**config.mk**
```make
export PLATFORM = ihp-sg13g2
export DESIGN_NAME = rrf_commit_n_flat
export DESIGN_NICKNAME = d
export VERILOG_FILES = /design/src/rtl/rrf_commit_n_pkg.sv /design/src/rtl/rrf_commit_n_if.sv /design/src/rtl/rrf_commit_n_free_ret_queue_n.sv /design/src/rtl/rrf_commit_n.sv /design/src/flat_wrapper.sv
export SDC_FILE = /design/constraint.sdc
export NUM_CORES = 1
export LEC_CHECK = 0
export ABC_AREA = 0
export BUFFER_PORTS_ARGS = -buffer_cell sg13g2_buf_2
export CELL_PAD_IN_SITES_DETAIL_PLACEMENT = 1
export CELL_PAD_IN_SITES_GLOBAL_PLACEMENT = 2
export CORE_MARGIN = 35
export CORE_UTILIZATION = 24
export CTS_CLUSTER_DIAMETER = 30
export DETAILED_ROUTE_END_ITERATION = 6
export HOLD_SLACK_MARGIN = 0.08
export PLACE_DENSITY_LB_ADDON = 0.1
export SLEW_MARGIN = 20
export SYNTH_ARGS = -nofsm -noshare
export SYNTH_HDL_FRONTEND = slang
export SYNTH_SLANG_ARGS = --single-unit
```
**constraint.sdc**
```tcl
create_clock -name clk -period 2.7 [get_ports clk]
set_clock_uncertainty 0.2 [all_clocks]
set_input_delay 0 -clock clk [delete_from_list [all_inputs] [get_ports clk]]
set_output_delay 0 -clock clk [all_outputs]
set_load 0.02 [all_outputs]
```
**src/rtl/rrf_commit_n_pkg.sv**
```systemverilog
// Shared rename/retire types: register index widths and the per-lane commit record.
package rv32i_types;

  localparam int PHYS_BITS  = 6;
  localparam int ARCH_BITS  = 5;
  localparam int ARCH_COUNT = 2 ** ARCH_BITS;

  typedef struct packed {
    logic                 valid;
    logic                 regf_we;
    logic [ARCH_BITS-1:0] rd;
    logic [PHYS_BITS-1:0] pd;
  } commit_lane_t;

  // x0 is hardwired, so a commit to it neither remaps nor frees anything
  function automatic logic lane_writes(commit_lane_t l);
    return l.valid && l.regf_we && (l.rd != '0);
  endfunction

endpackage

```
**src/rtl/rrf_commit_n_if.sv**
```systemverilog
// Commit-side bundle between ROB, retirement register file, RAT restore and free list.
interface rrf_commit_n_if #(parameter int NSIZE = 1);

  logic [NSIZE-1:0]                     commit_valid;
  logic [NSIZE-1:0]                     commit_regf_we;
  logic [rv32i_types::ARCH_BITS-1:0]    commit_rd [NSIZE];
  logic [rv32i_types::PHYS_BITS-1:0]    commit_pd [NSIZE];
  logic                                 commit_ready;

  logic [rv32i_types::ARCH_BITS-1:0]    rrf_alias_rd [NSIZE];
  logic [rv32i_types::PHYS_BITS-1:0]    rrf_alias_pd [NSIZE];
  logic [NSIZE-1:0]                     rrf_alias_regf_we;

  logic                                 free_valid;
  logic [rv32i_types::PHYS_BITS-1:0]    free_pd;
  logic                                 free_ready;

  modport master (
    output commit_valid, commit_regf_we, commit_rd, commit_pd, free_ready,
    input  commit_ready, rrf_alias_rd, rrf_alias_pd, rrf_alias_regf_we,
           free_valid, free_pd
  );

  modport slave (
    input  commit_valid, commit_regf_we, commit_rd, commit_pd, free_ready,
    output commit_ready, rrf_alias_rd, rrf_alias_pd, rrf_alias_regf_we,
           free_valid, free_pd
  );

endinterface

```
**src/rtl/rrf_commit_n_free_ret_queue_n.sv**
```systemverilog
// Multi-push, single-pop circular FIFO holding physical registers on their way back to the free list.
module free_ret_queue_n #(
  parameter int WIDTH = 6,
  parameter int DEPTH = 8,
  parameter int NPUSH = 1
) (
  input  logic                       clk,
  input  logic                       rst,
  input  logic [NPUSH-1:0]           push_valid,
  input  logic [WIDTH-1:0]           push_data [NPUSH],
  input  logic                       pop,
  output logic [WIDTH-1:0]           head_data,
  output logic [$clog2(DEPTH+1)-1:0] count
);

  localparam int PW = (DEPTH > 1) ? $clog2(DEPTH) : 1;
  localparam int CW = $clog2(DEPTH + 1);

  logic [WIDTH-1:0] mem [DEPTH];
  logic [PW-1:0]    head;
  logic [PW-1:0]    tail;
  logic [CW-1:0]    slot_off [NPUSH];
  logic [NPUSH-1:0] accept;
  logic [CW-1:0]    n_push;

  // Pack accepted lanes into consecutive slots; once full, later lanes are dropped
  always_comb begin
    n_push = '0;
    for (int i = 0; i < NPUSH; i++) begin
      slot_off[i] = n_push;
      accept[i]   = 1'b0;
      if (push_valid[i] && (int'(count) + int'(n_push) < DEPTH)) begin
        accept[i] = 1'b1;
        n_push    = n_push + CW'(1);
      end
    end
  end

  assign head_data = mem[head];

  always_ff @(posedge clk) begin
    for (int i = 0; i < NPUSH; i++) begin
      if (accept[i]) mem[tail + PW'(slot_off[i])] <= push_data[i];
    end
  end

  always_ff @(posedge clk) begin
    if (rst) begin
      head  <= '0;
      tail  <= '0;
      count <= '0;
    end else begin
      if (pop) head <= head + PW'(1);
      tail  <= tail + PW'(n_push);
      count <= count + n_push - CW'(pop);
    end
  end

endmodule

```
**src/rtl/rrf_commit_n.sv**
```systemverilog
// Retirement register file: committed arch->phys map, RAT restore forwarding, old-mapping free return.
// Optional macro RRF_FREE_BYPASS_EN presents the first freed register combinationally when the queue is empty.
module rrf_commit_n
  import rv32i_types::*;
#(
  parameter int NSIZE       = 1,
  parameter int FREEQ_DEPTH = 8
) (
  input  logic                 clk,
  input  logic                 rst,
  input  logic                 rob_flush,
  rrf_commit_n_if.slave        bus,
  output logic [PHYS_BITS-1:0] RRF_out [ARCH_COUNT]
);

  localparam int CW = $clog2(FREEQ_DEPTH + 1);

  commit_lane_t         lane [NSIZE];
  logic [NSIZE-1:0]     eff;
  logic [NSIZE-1:0]     push_mask;
  logic [PHYS_BITS-1:0] old_pd [NSIZE];
  logic [PHYS_BITS-1:0] map [ARCH_COUNT];
  logic [PHYS_BITS-1:0] head_pd;
  logic [CW-1:0]        count;
  logic                 pop;
  logic                 unused_flush;

  // Flush leaves committed state alone: the map and pending frees are architecturally real
  assign unused_flush = rob_flush;

  always_comb begin
    for (int i = 0; i < NSIZE; i++) begin
      lane[i] = '{valid:   bus.commit_valid[i],
                  regf_we: bus.commit_regf_we[i],
                  rd:      bus.commit_rd[i],
                  pd:      bus.commit_pd[i]};
      eff[i]  = lane_writes(lane[i]);
      bus.rrf_alias_rd[i]      = lane[i].rd;
      bus.rrf_alias_pd[i]      = lane[i].pd;
      bus.rrf_alias_regf_we[i] = eff[i];
    end
  end

  // A lane displaces whatever an earlier lane in the same group just wrote, not the stale map entry
  always_comb begin
    for (int i = 0; i < NSIZE; i++) begin
      old_pd[i] = map[lane[i].rd];
      for (int j = 0; j < i; j++) begin
        if (eff[j] && (lane[j].rd == lane[i].rd)) old_pd[i] = lane[j].pd;
      end
    end
  end

  always_ff @(posedge clk) begin
    if (rst) begin
      for (int a = 0; a < ARCH_COUNT; a++) map[a] <= PHYS_BITS'(a);
    end else begin
      for (int i = 0; i < NSIZE; i++) begin
        if (eff[i]) map[lane[i].rd] <= lane[i].pd;
      end
    end
  end

  assign RRF_out          = map;
  assign bus.commit_ready = (FREEQ_DEPTH - int'(count)) >= NSIZE;

`ifdef RRF_FREE_BYPASS_EN
  logic [PHYS_BITS-1:0] first_old;
  logic [NSIZE-1:0]     first_mask;
  logic                 bypass;

  // The lowest writing lane is the one that would land at the queue head, so it is the one bypassed
  always_comb begin
    first_old  = '0;
    first_mask = '0;
    for (int i = NSIZE - 1; i >= 0; i--) begin
      if (eff[i]) begin
        first_old  = old_pd[i];
        first_mask = NSIZE'(1) << i;
      end
    end
    bypass         = (count == '0) && (|eff);
    bus.free_valid = (count != '0) || bypass;
    bus.free_pd    = bypass ? first_old : head_pd;
    push_mask      = (bypass && bus.free_ready) ? (eff & ~first_mask) : eff;
    pop            = (count != '0) && bus.free_ready;
  end
`else
  assign bus.free_valid = (count != '0);
  assign bus.free_pd    = head_pd;
  assign push_mask      = eff;
  assign pop            = bus.free_valid && bus.free_ready;
`endif

  free_ret_queue_n #(
    .WIDTH (PHYS_BITS),
    .DEPTH (FREEQ_DEPTH),
    .NPUSH (NSIZE)
  ) u_free_q (
    .clk        (clk),
    .rst        (rst),
    .push_valid (push_mask),
    .push_data  (old_pd),
    .pop        (pop),
    .head_data  (head_pd),
    .count      (count)
  );

endmodule

```
**src/flat_wrapper.sv**
```systemverilog
// flat-port wrapper written by rule: the top's interface ports become plain ports
module rrf_commit_n_flat import rv32i_types::*;
#(
  parameter int NSIZE       = 1,
  parameter int FREEQ_DEPTH = 8
)
  (clk, rst, rob_flush, RRF_out, bus_commit_valid, bus_commit_regf_we, bus_commit_rd, bus_commit_pd, bus_free_ready, bus_commit_ready, bus_rrf_alias_rd, bus_rrf_alias_pd, bus_rrf_alias_regf_we, bus_free_valid, bus_free_pd);
  rrf_commit_n_if #(.NSIZE(NSIZE)) bus_i ();
  input  logic clk;
  input  logic rst;
  input  logic rob_flush;
  output logic [PHYS_BITS-1:0] RRF_out[ARCH_COUNT];
  input wire logic [$bits(bus_i.commit_valid)-1:0] bus_commit_valid;
  input wire logic [$bits(bus_i.commit_regf_we)-1:0] bus_commit_regf_we;
  input wire logic [$bits(bus_i.commit_rd)-1:0] bus_commit_rd;
  input wire logic [$bits(bus_i.commit_pd)-1:0] bus_commit_pd;
  input wire logic [$bits(bus_i.free_ready)-1:0] bus_free_ready;
  output wire logic [$bits(bus_i.commit_ready)-1:0] bus_commit_ready;
  output wire logic [$bits(bus_i.rrf_alias_rd)-1:0] bus_rrf_alias_rd;
  output wire logic [$bits(bus_i.rrf_alias_pd)-1:0] bus_rrf_alias_pd;
  output wire logic [$bits(bus_i.rrf_alias_regf_we)-1:0] bus_rrf_alias_regf_we;
  output wire logic [$bits(bus_i.free_valid)-1:0] bus_free_valid;
  output wire logic [$bits(bus_i.free_pd)-1:0] bus_free_pd;
  assign bus_i.commit_valid = bus_commit_valid;
  assign bus_i.commit_regf_we = bus_commit_regf_we;
  assign bus_i.commit_rd = {>>{bus_commit_rd}};
  assign bus_i.commit_pd = {>>{bus_commit_pd}};
  assign bus_i.free_ready = bus_free_ready;
  assign bus_commit_ready = bus_i.commit_ready;
  assign bus_rrf_alias_rd = {>>{bus_i.rrf_alias_rd}};
  assign bus_rrf_alias_pd = {>>{bus_i.rrf_alias_pd}};
  assign bus_rrf_alias_regf_we = bus_i.rrf_alias_regf_we;
  assign bus_free_valid = bus_i.free_valid;
  assign bus_free_pd = bus_i.free_pd;
  rrf_commit_n #(.NSIZE(NSIZE), .FREEQ_DEPTH(FREEQ_DEPTH)) u_core (.clk(clk), .rst(rst), .rob_flush(rob_flush), .bus(bus_i), .RRF_out(RRF_out));
endmodule
```
**ihp-sg13g2_excerpts/config.mk**
```make
# Some lines of ihp-sg13g2/config.mk
# The design's config.mk overrides what is set with ?=.
export DONT_USE_CELLS += \
sg13g2_lgcp_1 \
sg13g2_sighold \
sg13g2_slgcp_1 \
sg13g2_dfrbp_2
export CORE_MARGIN ?= 17.5
export PLACE_DENSITY ?= 0.65
export MIN_ROUTING_LAYER    ?= Metal2
export MAX_ROUTING_LAYER    ?= Metal5
```
**ihp-sg13g2_excerpts/tech.lef**
```lef
# Some lines of ihp-sg13g2/lef/sg13g2_tech.lef
LAYER Metal1
  TYPE ROUTING ;
  DIRECTION HORIZONTAL ;
  PITCH 0.42 ;
  WIDTH 0.16 ;
END Metal1
LAYER Metal2
  TYPE ROUTING ;
  DIRECTION VERTICAL ;
  PITCH 0.48 ;
  WIDTH 0.20 ;
END Metal2
LAYER Metal3
  TYPE ROUTING ;
  DIRECTION HORIZONTAL ;
  PITCH 0.42 ;
  WIDTH 0.20 ;
END Metal3
LAYER Metal4
  TYPE ROUTING ;
  DIRECTION VERTICAL ;
  PITCH 0.48 ;
  WIDTH 0.20 ;
END Metal4
LAYER Metal5
  TYPE ROUTING ;
  DIRECTION HORIZONTAL ;
  PITCH 0.42 ;
  WIDTH 0.20 ;
END Metal5
# Some lines of ihp-sg13g2/lef/sg13g2_stdcell.lef
SITE CoreSite
  CLASS CORE ;
  SIZE 0.48 BY 3.78 ;
END CoreSite
```
**ihp-sg13g2_excerpts/setRC.tcl**
```tcl
# Some lines of ihp-sg13g2/setRC.tcl
# kohm/um and pF/um, for estimates until the routed wires are extracted.
set_layer_rc -layer Metal2 -resistance 2.53519E-03 -capacitance 1.69121E-04
set_layer_rc -layer Metal3 -resistance 1.54329E-03 -capacitance 1.82832E-04
set_layer_rc -layer Metal4 -resistance 6.31424E-04 -capacitance 1.66454E-04
set_layer_rc -layer Metal5 -resistance 6.84051E-04 -capacitance 8.57431E-05
set_wire_rc -signal -resistance 2.07259E-03 -capacitance 1.73072E-04
set_wire_rc -clock -resistance 2.48603E-03 -capacitance 1.44812E-04
```
**ihp-sg13g2_excerpts/cells.lib**
```liberty
/* Parts of the Liberty data used for synthesis and timing (excerpt, values as in the source). It
   holds, for a selection of cell families, the type with the most instances after synthesis of run
   1. It also covers part of the worst setup path after layout of run 1. Some of that path's arcs
   have their delay table, in full. Other cells, attributes and tables are omitted. */
/* ihp-sg13g2/lib/sg13g2_stdcell_typ_1p20V_25C.lib */
library (sg13g2_stdcell_typ_1p20V_25C) {
  delay_model : table_lookup;
  capacitive_load_unit (1,pf);
  leakage_power_unit : "1pW";
  time_unit : "1ns";
  voltage_unit : "1V";
  input_threshold_pct_fall : 50;
  input_threshold_pct_rise : 50;
  nom_temperature : 25;
  nom_voltage : 1.2;
  output_threshold_pct_fall : 50;
  output_threshold_pct_rise : 50;
  slew_lower_threshold_pct_fall : 20;
  slew_lower_threshold_pct_rise : 20;
  slew_upper_threshold_pct_fall : 80;
  slew_upper_threshold_pct_rise : 80;
  operating_conditions (sg13g2_stdcell_typ_1p20V_25C) {
    process : 1;
    temperature : 25;
    voltage : 1.2;
  }
  lu_table_template (TIMING_DELAY_7x7ds1) {
    variable_1 : input_net_transition;
    variable_2 : total_output_net_capacitance;
  }
  cell (sg13g2_a21oi_1) {
    area : 9.072;
    cell_leakage_power : 114.477;
    pin (Y) {
      direction : "output";
      function : "!((A1*A2)+B1)";
    }
    pin (A1) {
      direction : "input";
      capacitance : 0.00301392;
    }
    pin (A2) {
      direction : "input";
      capacitance : 0.00304949;
    }
    pin (B1) {
      direction : "input";
      capacitance : 0.00287829;
    }
  }
  cell (sg13g2_buf_1) {
    area : 7.2576;
    pin (X) {
      direction : "output";
      function : "A";
      timing () {
        related_pin : "A";
        timing_sense : positive_unate;
        timing_type : combinational;
        cell_rise (TIMING_DELAY_7x7ds1) {
          index_1 ("0.0186, 0.0966, 0.174, 0.3294, 0.6408, 1.263, 2.5074");
          index_2 ("0.001, 0.0234, 0.039, 0.0648, 0.108, 0.18, 0.3");
          values ( \
            "0.0497009, 0.115315, 0.158891, 0.230819, 0.350969, 0.551218, 0.884669", \
            "0.0829743, 0.149228, 0.192875, 0.26469, 0.385024, 0.585176, 0.91895", \
            "0.103788, 0.170779, 0.214343, 0.286279, 0.406452, 0.606907, 0.940268", \
            "0.132908, 0.202704, 0.246186, 0.317797, 0.437829, 0.63809, 0.971759", \
            "0.172056, 0.249008, 0.292117, 0.363637, 0.483223, 0.683356, 1.01661", \
            "0.224761, 0.315172, 0.358203, 0.429152, 0.5489, 0.747993, 1.08054", \
            "0.295565, 0.406667, 0.45348, 0.525325, 0.64542, 0.845755, 1.1786" \
          );
        }
      }
    }
    pin (A) {
      direction : "input";
      capacitance : 0.00226339;
    }
  }
  cell (sg13g2_dfrbpq_1) {
    area : 48.9888;
    cell_leakage_power : 510.516;
    pin (Q) {
      direction : "output";
      function : "IQ";
    }
    pin (CLK) {
      direction : "input";
      capacitance : 0.00276968;
    }
    pin (D) {
      direction : "input";
      capacitance : 0.00141962;
    }
    pin (RESET_B) {
      direction : "input";
      capacitance : 0.00508666;
    }
    ff (IQ,IQN) {
      clear : "RESET_B'";
      clocked_on : "CLK";
      next_state : "D";
    }
  }
  cell (sg13g2_mux2_1) {
    area : 18.144;
    cell_leakage_power : 246.339;
    pin (X) {
      direction : "output";
      function : "(!S*A0)+(S*A1)";
    }
    pin (A0) {
      direction : "input";
      capacitance : 0.00278055;
    }
    pin (A1) {
      direction : "input";
      capacitance : 0.00288461;
    }
    pin (S) {
      direction : "input";
      capacitance : 0.00505031;
    }
  }
  cell (sg13g2_nand2_1) {
    area : 7.2576;
    cell_leakage_power : 81.2456;
    pin (Y) {
      direction : "output";
      function : "!(A*B)";
    }
    pin (A) {
      direction : "input";
      capacitance : 0.00288593;
    }
    pin (B) {
      direction : "input";
      capacitance : 0.00297812;
    }
  }
  cell (sg13g2_nand3_1) {
    area : 9.072;
    pin (Y) {
      direction : "output";
      function : "!(A*B*C)";
      timing () {
        related_pin : "B";
        timing_sense : negative_unate;
        timing_type : combinational;
        cell_rise (TIMING_DELAY_7x7ds1) {
          index_1 ("0.0186, 0.0966, 0.174, 0.3294, 0.6408, 1.263, 2.5074");
          index_2 ("0.001, 0.0234, 0.039, 0.0648, 0.108, 0.18, 0.3");
          values ( \
            "0.0295372, 0.0930953, 0.136422, 0.208544, 0.327595, 0.527243, 0.85908", \
            "0.057047, 0.136423, 0.18092, 0.252667, 0.372284, 0.571684, 0.903882", \
            "0.0721303, 0.171405, 0.220565, 0.294749, 0.414805, 0.614123, 0.946171", \
            "0.0919035, 0.226326, 0.287454, 0.373062, 0.500542, 0.702267, 1.03455", \
            "0.116275, 0.306293, 0.388494, 0.499949, 0.652717, 0.873069, 1.21365", \
            "0.142293, 0.409546, 0.527117, 0.676919, 0.880621, 1.15463, 1.53984", \
            "0.164137, 0.535143, 0.703779, 0.922972, 1.20536, 1.57533, 2.06682" \
          );
        }
      }
    }
    pin (A) {
      direction : "input";
      capacitance : 0.00287977;
    }
    pin (B) {
      direction : "input";
      capacitance : 0.00300949;
    }
    pin (C) {
      direction : "input";
      capacitance : 0.00297917;
    }
  }
  cell (sg13g2_or2_1) {
    area : 9.072;
    cell_leakage_power : 114.895;
    pin (X) {
      direction : "output";
      function : "(A+B)";
    }
    pin (A) {
      direction : "input";
      capacitance : 0.00246875;
    }
    pin (B) {
      direction : "input";
      capacitance : 0.00229712;
    }
  }
}
```
* The excerpt's cells in the synthesized netlist of run 1
** Cells by type
- dfrbpq_1 :: count 247, total area 12100.2 µm²
- mux2_1 :: count 177, total area 3211.5 µm²
- nand2_1 :: count 173, total area 1255.6 µm²
- a21oi_1 :: count 100, total area 907.2 µm²
- or2_1 :: count 86, total area 780.2 µm²
- buf_1 :: count 85, total area 616.9 µm²
- nand3_1 :: count 79, total area 716.7 µm²
- other types (33) :: count 421, total area 5044.0 µm²
- total :: count 1368, total area 24632.3 µm²

* Worst setup path after layout of run 1, arc by arc
Extracted parasitics: loads include the wires, and delays are computed at the effective capacitance, not at the whole load.
** Start of the path
- Path type :: in2reg
- Arrival at the input port :: 0.0000 ns
** Arcs
- dlygate4sd3_1 :: arc A to X, edges fall to fall, wire delay to the input 0.0001 ns, slew at the input 0.0001 ns, fanout 1, load 0.0031 pF, arc delay 0.3559 ns
- buf_2 :: arc A to X, edges fall to fall, wire delay to the input 0.0000 ns, slew at the input 0.0371 ns, fanout 4, load 0.0311 pF, arc delay 0.1098 ns
- buf_1 :: arc A to X, edges fall to fall, wire delay to the input 0.0011 ns, slew at the input 0.0599 ns, fanout 6, load 0.0334 pF, arc delay 0.1481 ns
- or3_1 :: arc B to X, edges fall to fall, wire delay to the input 0.0007 ns, slew at the input 0.1091 ns, fanout 3, load 0.0144 pF, arc delay 0.2048 ns
- nand3_1 :: arc B to Y, edges fall to rise, wire delay to the input 0.0002 ns, slew at the input 0.0688 ns, fanout 1, load 0.0029 pF, arc delay 0.0536 ns
- buf_1 :: arc A to X, edges rise to rise, wire delay to the input 0.0000 ns, slew at the input 0.0450 ns, fanout 7, load 0.0778 pF, arc delay 0.2770 ns
- or2_1 :: arc A to X, edges rise to rise, wire delay to the input 0.0012 ns, slew at the input 0.3200 ns, fanout 6, load 0.0498 pF, arc delay 0.2920 ns
- mux2_1 :: arc S to X, edges rise to fall, wire delay to the input 0.0004 ns, slew at the input 0.2073 ns, fanout 1, load 0.0040 pF, arc delay 0.2087 ns
- nor2b_1 :: arc B_N to Y, edges fall to fall, wire delay to the input 0.0000 ns, slew at the input 0.0395 ns, fanout 1, load 0.0030 pF, arc delay 0.0726 ns
- dlygate4sd3_1 :: arc A to X, edges fall to fall, wire delay to the input 0.0000 ns, slew at the input 0.0290 ns, fanout 1, load 0.0037 pF, arc delay 0.3740 ns
** At the end point
- Data arrival time :: 2.1004 ns
- Required time :: 2.7171 ns
- Slack :: 0.6167 ns

==> run_results.csv, run 1 <==
group,metric,value,unit
pwr,power_density,428,nW/um2
sta,min_period,2.08,ns
synthesis,synth_top_area_cell,"dfrbpq_1",
synthesis,synth_top_area_share,49.1,%
die,ios,229,
layout,final_layout_size_suffix_gt1_share,20.6,%
job,maxCapViolCount,0,
layout,stdcell_area,34400,um2
route,top_layer_used,"Metal4",
worst_hold_path,hold_path_class,"register to register",
synthesis,synth.area.top_cells,"dfrbpq_1, mux2_1, nand2_1",
global_routing,grt-ovfl-total,0,
route,first_pass_iters,4,
cts,root_buffer,"buf_16",
route,viasPerCell,5.47,
sta,period_share,77.2,%
synthesis,synth_cells,1368,
pwr,p_leak,4320,nW
route,wl,82100,um
pwr,ir_drop,5.74,mV
sta,drv_slew,0,
die,nWellTaps,0,
pwr,power,14.7,mW
die,rows,84,
cts,cts.path.max_buffers,3,
route,wl_metal4,507,um
worst_setup_path,start_kind,"input port",
worst_setup_path,setup.worst_path.end_class,"register",
sta,max-slew-margin-rel,78.9,%
layout,finish.net_count,1995,
synthesis,yosys_register_bits,247,
global_routing,grt_pass1_wl,115000,um
die,initial_core_util,24.2,%
worst_setup_path,critPathKind,"input port to register",
route,drtIter0Drc,430,
synthesis,ys.flop_type,"dfrbpq_1",
global_routing,grt_start_max_net_pins,17,
worst_setup_path,cp_data_arrival_time,2.10,ns
place,dpl-instance-area,27700,um2
synthesis,synthDistinctLibCells,40,
cts,clkSinkCount,247,
route,vias,11217,
synthesis,avgSynthCellArea,18.0,um2
global_routing,antenna_found_initial,0,
route,final_antenna_net_count,0,
sta,max_freq,0.480,GHz
synthesis,synth.most_common_cell,"dfrbpq_1",
global_routing,grt_usage,7.00,%
route,metal2_length,43200,um
cts,cts_tree,"done",
place,dp_hpwl,65800,um
cts,cts_made_buffers,125,
sta,setup_viol,0,
sta,hold_violations,0,
die,fp.dieW,390,um
run_status,outcome,"finished with violations",
worst_setup_path,critPathMaxFanout,7,
die,die_height,390,um
worst_hold_path,holdPathStages,2,
layout,area_growth,39.7,%
worst_setup_path,ff2ff_path_depth,5,
sta,tightest_slew,0.529,ns
place,port_buffers,221,
global_routing,grt_pass1_vias,12436,
synthesis,synth_common_cells,"dfrbpq_1, mux2_1, nand2_1",
synthesis,seq_area_frac_synth,49.1,%
sta,setup_tns,0,ns
cts,clk_pin_slew,0.02,ns
run_status,violations,"max-fanout violations",
die,core,102000,um2
place,place_congestion,0.531,
synthesis,yosysWarnings,1,
cts,clock_latency,0.35,ns
route,wl_metal3,38400,um
cts,htreeDepth,4,
sta,whs,0.0968,ns
worst_setup_path,crit_required,2.72,ns
die,die_area,152000,um2
layout,num_antenna_cells,0,
sta,drv_fanout,1,
synthesis,syn-cell-area,24600,um2
route,route.detailed.drc,0,
route,routedWlPerCell,40.1,um
sta,rsz0062_at_grt,"no",
[cell families (layout without fill, tap and decap cells)]
group	count (synthesis)	count (layout)	share of synthesized area [%]
AOI/OAI and AO/OA	190	190	7.45
xor gates and xnor gates	6	6	0.354
buffers and inverters	210	641	8.54
DFF	247	247	49.1
muxes	198	198	16.3
other	2	253	0.0589
and+or+nand+nor	515	515	18.2
[path summary, 6_finish.rpt]
kind,from,slack [ns],to
setup / recovery,bus_commit_rd[4],0.62,u_core.RRF_out[23]
setup reg to reg,u_core.u_free_q.count[3],1.11,u_core.u_free_q.mem[1][2]
hold reg to reg,u_core.u_free_q.mem[3][0],0.1,u_core.u_free_q.mem[3][0]
hold / removal,u_core.u_free_q.mem[3][0],0.1,u_core.u_free_q.mem[3][0]
[power by group]
| part | switching (mW) | internal (mW) | total [mW] |
|---|---|---|---|
| logic | 0.383 | 0.241 | 0.624 |
| clock network | 2.20 | 6.98 | 9.19 |
| registers | 0.0455 | 4.87 | 4.91 |
| total | 2.63 | 12.1 | 14.7 |
[layout make-up]
cell class | instances | area (um2)
clock buffer | 129 | 5850
sequential | 247 | 12100
inverter | 54 | 294
fill | 7054 | 67300
tie | 253 | 1840
clock inverter | 70 | 421
timing repair buffer | 388 | 3490
multi-input combinational | 909 | 10400
[layer usage]
metal	track usage [%]	vias up
Metal5	0	-
Metal2	16.3	5194
Metal1	-	5943
Metal3	12.0	80
Metal4	0.0190	0
[flip-flops by register name (all words and copies together), names as in the netlist, named ones only]
register	count
u_core.u_free_q.tail	3
u_core.u_free_q.mem	48
u_core.RRF_out	186
u_core.u_free_q.head	3
u_core.u_free_q.count	4
[layout by cell type, fill, tap and decap left out, drive strengths merged]
master / synthesis / routed
buf: 156 / 490
dfrbpq: 247 / 247
tiehi: 1 / 247
nand2: 180 / 180
mux2: 177 / 177
inv: 54 / 124
a21oi: 102 / 102
or2: 86 / 86
nand3: 79 / 79
nor2: 62 / 62
a22oi: 49 / 49
o21ai: 36 / 36
dlygate4sd3: 0 / 27
nor3: 26 / 26
nor2b: 25 / 25
mux4: 21 / 21
nand4: 17 / 17
and2: 16 / 16
nand2b: 10 / 10
tielo: 1 / 6
nor4: 5 / 5
nand3b: 4 / 4
and3: 3 / 3
xor2: 3 / 3
xnor2: 3 / 3
a221oi: 2 / 2
or3: 1 / 1
and4: 1 / 1
a21o: 1 / 1
[timing repair]
action                                 4_1_cts  5_1_grt
hold buffers                                26        1
gates resized for setup                      0        0
setup buffers                                0        0
endpoints found under the hold margin      162        2
[critical path, stage by stage]
cell           delay, ns
dlygate4sd3_1       0.36
buf_2               0.11
buf_1               0.15
or3_1               0.20
nand3_1             0.05
buf_1               0.28
or2_1               0.29
mux2_1              0.21
nor2b_1             0.07
dlygate4sd3_1       0.37
[through the flow]
stage                     setup WS (ns)  utilization (%)  std cells
final                             0.617             33.8       2050
after global routing              0.537             33.8       2050
after CTS                         0.678             33.8       2049
after detailed placement          0.656             27.2       1824
after global placement            0.691             27.2       1824
after floorplan                    1.48                -       1619
Power figures use the tool's default switching activity.
==> run 2: changes to the inputs <==
- clock period: 2.7 -> 2.15 ns (I/O delays scaled with it)
==> run 2 against run 1 <==
  * The run still ends with max-fanout violations unresolved
  * Wire length decreased by 0.78%
  * Via count decreased by 0.70%
  * Non-clock buffer count increased by 36
  * Hold slack about the same
  * Critical path type unchanged
  * Critical endpoint is now u_core.RRF_out[16]
  * Highest routed layer unchanged
==> run_results.csv, run 2 (synthesis results as in run 1) <==
group,metric,value,unit
cts,cts_tree,"done",
cts,clock_latency,0.36,ns
route,metal2_length,42300,um
pwr,power,18.5,mW
route,routedWlPerCell,39.0,um
run_status,violations,"max-fanout violations",
worst_setup_path,crit_required,2.16,ns
die,die_height,390,um
die,die_area,152000,um2
sta,drv_fanout,1,
sta,min_period,1.99,ns
die,fp.dieW,390,um
layout,final_layout_size_suffix_gt1_share,21.7,%
worst_setup_path,path_common_cell,"dlygate4sd3_1",
cts,clk_pin_slew,0.02,ns
worst_setup_path,critPathKind,"input port to register",
sta,setup_tns,0,ns
die,nWellTaps,0,
pwr,power_density,532,nW/um2
worst_setup_path,crit_family,"buffers and inverters",
route,final_antenna_net_count,0,
layout,final_cell_mix,"buf_2, dfrbpq_1, tiehi",
die,rows,84,
sta,max_freq,0.502,GHz
pwr,ir_drop,18.8,mV
route,drtIter0Drc,342,
route,route.detailed.drc,0,
route,viasPerCell,5.34,
sta,tightest_slew,0.520,ns
route,wl,81500,um
layout,final_common_cell,"buf_2",
route,wl_metal3,38800,um
die,ios,229,
pwr,p_leak,4290,nW
place,dp_hpwl,65700,um
worst_setup_path,critPathBufInv,4,
sta,rsz0062_at_grt,"no",
sta,hold_violations,0,
worst_setup_path,start_kind,"input port",
cts,clkSinkCount,247,
layout,largest_register_ffs,186,
sta,setup_viol,0,
die,core,102000,um2
route,wl_metal4,418,um
cts,cts_made_buffers,118,
place,port_buffers,221,
route,first_pass_iters,4,
worst_setup_path,max_stage_delay,0.37,ns
worst_setup_path,cp_data_arrival_time,2.01,ns
run_status,outcome,"finished with violations",
layout,area_growth,41.1,%
cts,cts.path.max_buffers,3,
route,vias,11138,
layout,num_antenna_cells,0,
global_routing,grt_usage,6.94,%
cts,root_buffer,"buf_16",
worst_setup_path,cp_cell_sequence,"dlygate4sd3_1 > buf_2 > buf_4 > and2_1 > nand2_1 > nor2_2 > mux2_1 > or2_1 > dlygate4sd3_1",
cts,htreeDepth,4,
global_routing,grt-ovfl-total,0,
worst_setup_path,critPathMaxFanout,7,
cts,cts_resized,0,
worst_hold_path,hold_path_class,"register to register",
place,place_congestion,0.534,
global_routing,antenna_found_initial,0,
global_routing,grt_start_max_net_pins,17,
sta,max-slew-margin-rel,79.3,%
sta,drv_slew,0,
layout,finish.net_count,2024,
worst_setup_path,r2r-start,"u_core.u_free_q.count[3]",
worst_setup_path,crit_start,"bus_commit_rd[3]",
global_routing,grt_pass1_vias,12642,
worst_setup_path,setup.worst_path.end_class,"register",
worst_hold_path,min_from,"u_core.u_free_q.mem[1][5]",
die,initial_core_util,24.2,%
worst_setup_path,cp_slowest_cell,"dlygate4sd3_1",
job,maxCapViolCount,0,
global_routing,grt_pass1_wl,114000,um
sta,period_share,92.6,%
==> run 2: metal layers <==
layer | track usage [%] | vias to the layer above | share of wire, %
Metal1 | - | 5999 | -
Metal4 | 0 | 0 | 0.51
Metal3 | 12.1 | 54 | 48
Metal2 | 15.9 | 5085 | 52
Metal5 | 0 | - | 0
==> run 2: per-stage QoR <==
| step | std cells | setup slack [ns] | area [um2] | hold WS (ns) | utilization (%) |
|---|---|---|---|---|---|
| after global routing | 2087 | 0.0920 | 34800 | 0.0820 | 34.2 |
| after CTS | 2073 | 0.0323 | 34600 | 0.0824 | 34.1 |
| after floorplan | 1619 | 0.931 | 26500 | -0.109 | - |
| after detailed placement | 1852 | 0.212 | 28000 | -0.00856 | 27.6 |
| after global placement | 1852 | 0.218 | 28000 | -0.0115 | 27.6 |
| final | 2087 | 0.159 | 34800 | 0.0967 | 34.2 |
==> run 2: path summary, 6_finish.rpt <==
check / cells after the start / slack, ns / endpoint
worst max register to register: 5 / 0.58 / u_core.u_free_q.mem[7][5]
worst min-delay path: 2 / 0.1 / u_core.u_free_q.mem[1][5]
worst min register to register: 2 / 0.1 / u_core.u_free_q.mem[1][5]
worst max-delay path: 9 / 0.16 / u_core.RRF_out[16]
==> run 2: area by class of cell <==
class / count / area [um2]
clock buffers: 129 / 5850
fillers: 7099 / 66900
tie cells: 253 / 1840
flip-flops and latches: 247 / 12100
clock inverters: 71 / 415
repair buffers: 424 / 3840
multi-input cells: 909 / 10400
inverters: 54 / 294
==> run 2: repair_timing <==
item                                    in CTS  in global routing
endpoints found under the setup margin       0                 13
hold buffers                                21                  1
setup buffers                                0                 13
endpoints found under the hold margin      186                  2
==> run 2: tightest hold or removal path, cell delays in order, from the launching register on <==
cell,delay [ns]
dfrbpq_1,0.17
inv_1,0.04
a22oi_1,0.05
==> run 2: where the power goes <==
group          internal, mW  switching (mW)  total [mW]
Sequential             6.11          0.0568        6.17
Clock                  8.76            2.76        11.5
Combinational         0.316           0.478       0.794
==> run 3: changes to the inputs <==
- MAX_ROUTING_LAYER: unset -> Metal4
- PLACE_DENSITY: unset -> 0.64
- PLACE_DENSITY_LB_ADDON: 0.1 -> unset
==> run 3 against run 2 <==
  * Global-route usage up 2.3 points
  * Critical path depth up 2
  * The run still ends with max-fanout violations unresolved
  * Worst setup slack worse by 0.038 ns
  * Via count up 1.1%
  * Register-to-register slack worse by 0.13 ns
  * Clock power down 9%
  * Non-clock buffer count down 32
  * Hold slack better by 0.00099 ns
  * First-iteration DRC count up 39%
==> run_results.csv, run 3 (synthesis results as in run 1) <==
group,metric,value,unit
run_status,outcome,"finished with violations",
run_status,violations,"max-fanout violations",
layout,largest_register_ffs,186,
pwr,power,17.5,mW
global_routing,busiest_layer,"Metal2",
place,dp_hpwl,63100,um
die,ios,229,
worst_setup_path,start_kind,"input port",
pwr,p_leak,4330,nW
die,nWellTaps,0,
cts,cts_resized,0,
layout,num_antenna_cells,0,
route,route.detailed.drc,0,
route,viasPerCell,5.55,
cts,cts_made_buffers,105,
sta,hold_violations,0,
cts,clock_latency,0.34,ns
sta,min_period,2.03,ns
die,die_height,390,um
layout,fill_cells,7096,
cts,cts_setup_buffers,0,
global_routing,grt_usage,9.22,%
worst_setup_path,max_stage_delay,0.37,ns
layout,final_layout_size_suffix_gt1_share,20.9,%
worst_hold_path,holdPathStages,2,
global_routing,use_metal3,11.8,%
worst_setup_path,setup.worst_path.end_class,"register",
cts,clkSinkCount,247,
sta,max-slew-margin-rel,77.8,%
worst_setup_path,r2r_slack,0.45,ns
place,dpl-instance-area,27800,um2
die,die_area,152000,um2
route,final_antenna_net_count,0,
worst_setup_path,r2r_end,"u_core.u_free_q.mem[6][1]",
route,first_pass_iters,6,
layout,stdcell_area,33900,um2
sta,drv_fanout,1,
sta,drv_slew,0,
layout,multi_input_area,10400,um2
sta,max_freq,0.493,GHz
layout,seqCellArea,12100,um2
cts,htreeDepth,4,
route,wl,79000,um
worst_hold_path,whs_endpoint,"u_core.u_free_q.mem[1][3]",
place,place_congestion,0.680,
place,port_buffers,221,
die,fp.dieW,390,um
sta,rsz0062_at_grt,"no",
place,dp_cells,1830,
cts,clk_pin_slew,0.02,ns
worst_hold_path,hold_path_class,"register to register",
place,place_worst_setup_slack,0.229,ns
global_routing,grt_util_metal2,15.1,%
layout,fin_util,33.3,%
sta,whs,0.0977,ns
sta,layout_setup_ws,0.120,ns
die,initial_core_util,24.2,%
worst_setup_path,crit_required,2.17,ns
worst_setup_path,critPathKind,"input port to register",
route,drtIter0Drc,475,
sta,setup_tns,0,ns
layout,finish.net_count,1979,
worst_setup_path,ff2ff_path_depth,5,
global_routing,antenna_found_initial,0,
worst_hold_path,min_from,"u_core.u_free_q.mem[1][3]",
layout,area_growth,37.5,%
worst_setup_path,cp_cell_sequence,"dlygate4sd3_1 > buf_2 > buf_8 > nand2b_1 > or2_1 > buf_8 > buf_1 > nor2_2 > nand2_1 > a21oi_1 > dlygate4sd3_1",
sta,tightest_slew,0.556,ns
cts,root_buffer,"buf_16",
sta,setup_viol,0,
cts,cts.path.max_buffers,3,
pwr,power_density,515,nW/um2
global_routing,grt_util_metal4,0.106,%
die,core,102000,um2
cts,hold_buffers,25,
worst_setup_path,crit_start,"bus_commit_rd[1]",
pwr,ir_drop,10.8,mV
worst_setup_path,r2r-start,"u_core.u_free_q.count[3]",
layout,final_cell_mix,"dfrbpq_1, tiehi, buf_2",
route,vias,11260,
worst_setup_path,cp_slowest_cell,"dlygate4sd3_1",
layout,fin_cells,2030,
global_routing,grt_pass1_wl,111000,um
cts,cts_tree,"done",
route,routedWlPerCell,38.9,um
global_routing,grt_start_max_net_pins,17,
die,rows,84,
global_routing,grt_pass1_vias,12521,
worst_setup_path,cp_data_arrival_time,2.05,ns
worst_setup_path,critPathMaxFanout,8,
sta,period_share,94.4,%
global_routing,grt-ovfl-total,0,
job,maxCapViolCount,0,
run 3: worst max-delay path by stage:
stage,to,slack (ns)
after floorplan,u_core.u_free_q.mem[6][4],0.93
after global placement,u_core.u_free_q.mem[2][1],0.28
after detailed placement,u_core.u_free_q.mem[6][1],0.23
after CTS,u_core.RRF_out[181],0.13
after global routing,u_core.RRF_out[181],0.04
final,u_core.RRF_out[181],0.12
run 3: cell type report:
class                   instances  share of cell area (%)
repair buffers                392                    10.6
clock buffers                 119                    15.6
multi-input cells             909                    30.7
inverters                      54                   0.868
tie cells                     253                    5.42
clock inverters                56                    1.04
flip-flops and latches        247                    35.7
run 3: metal layers:
metal   vias to the layer above  routed length (um)  share of wire [%]
Metal4                        0                1260                1.6
Metal5                        -                   0                  0
Metal1                     5885                   -                  -
Metal3                       87               38000                 48
Metal2                     5288               39700                 50
run 3: critical path: cells and delay by family:
family | cells | cell delay, ns
buffers and inverters | 6 | 1.29
and+or+nand+nor | 4 | 0.67
AOI/OAI and AO/OA | 1 | 0.07
run 3: power breakdown:
group,internal (mW),switching [mW],total (mW)
logic,0.311,0.479,0.790
registers,6.11,0.0561,6.17
clock network,7.89,2.60,10.5
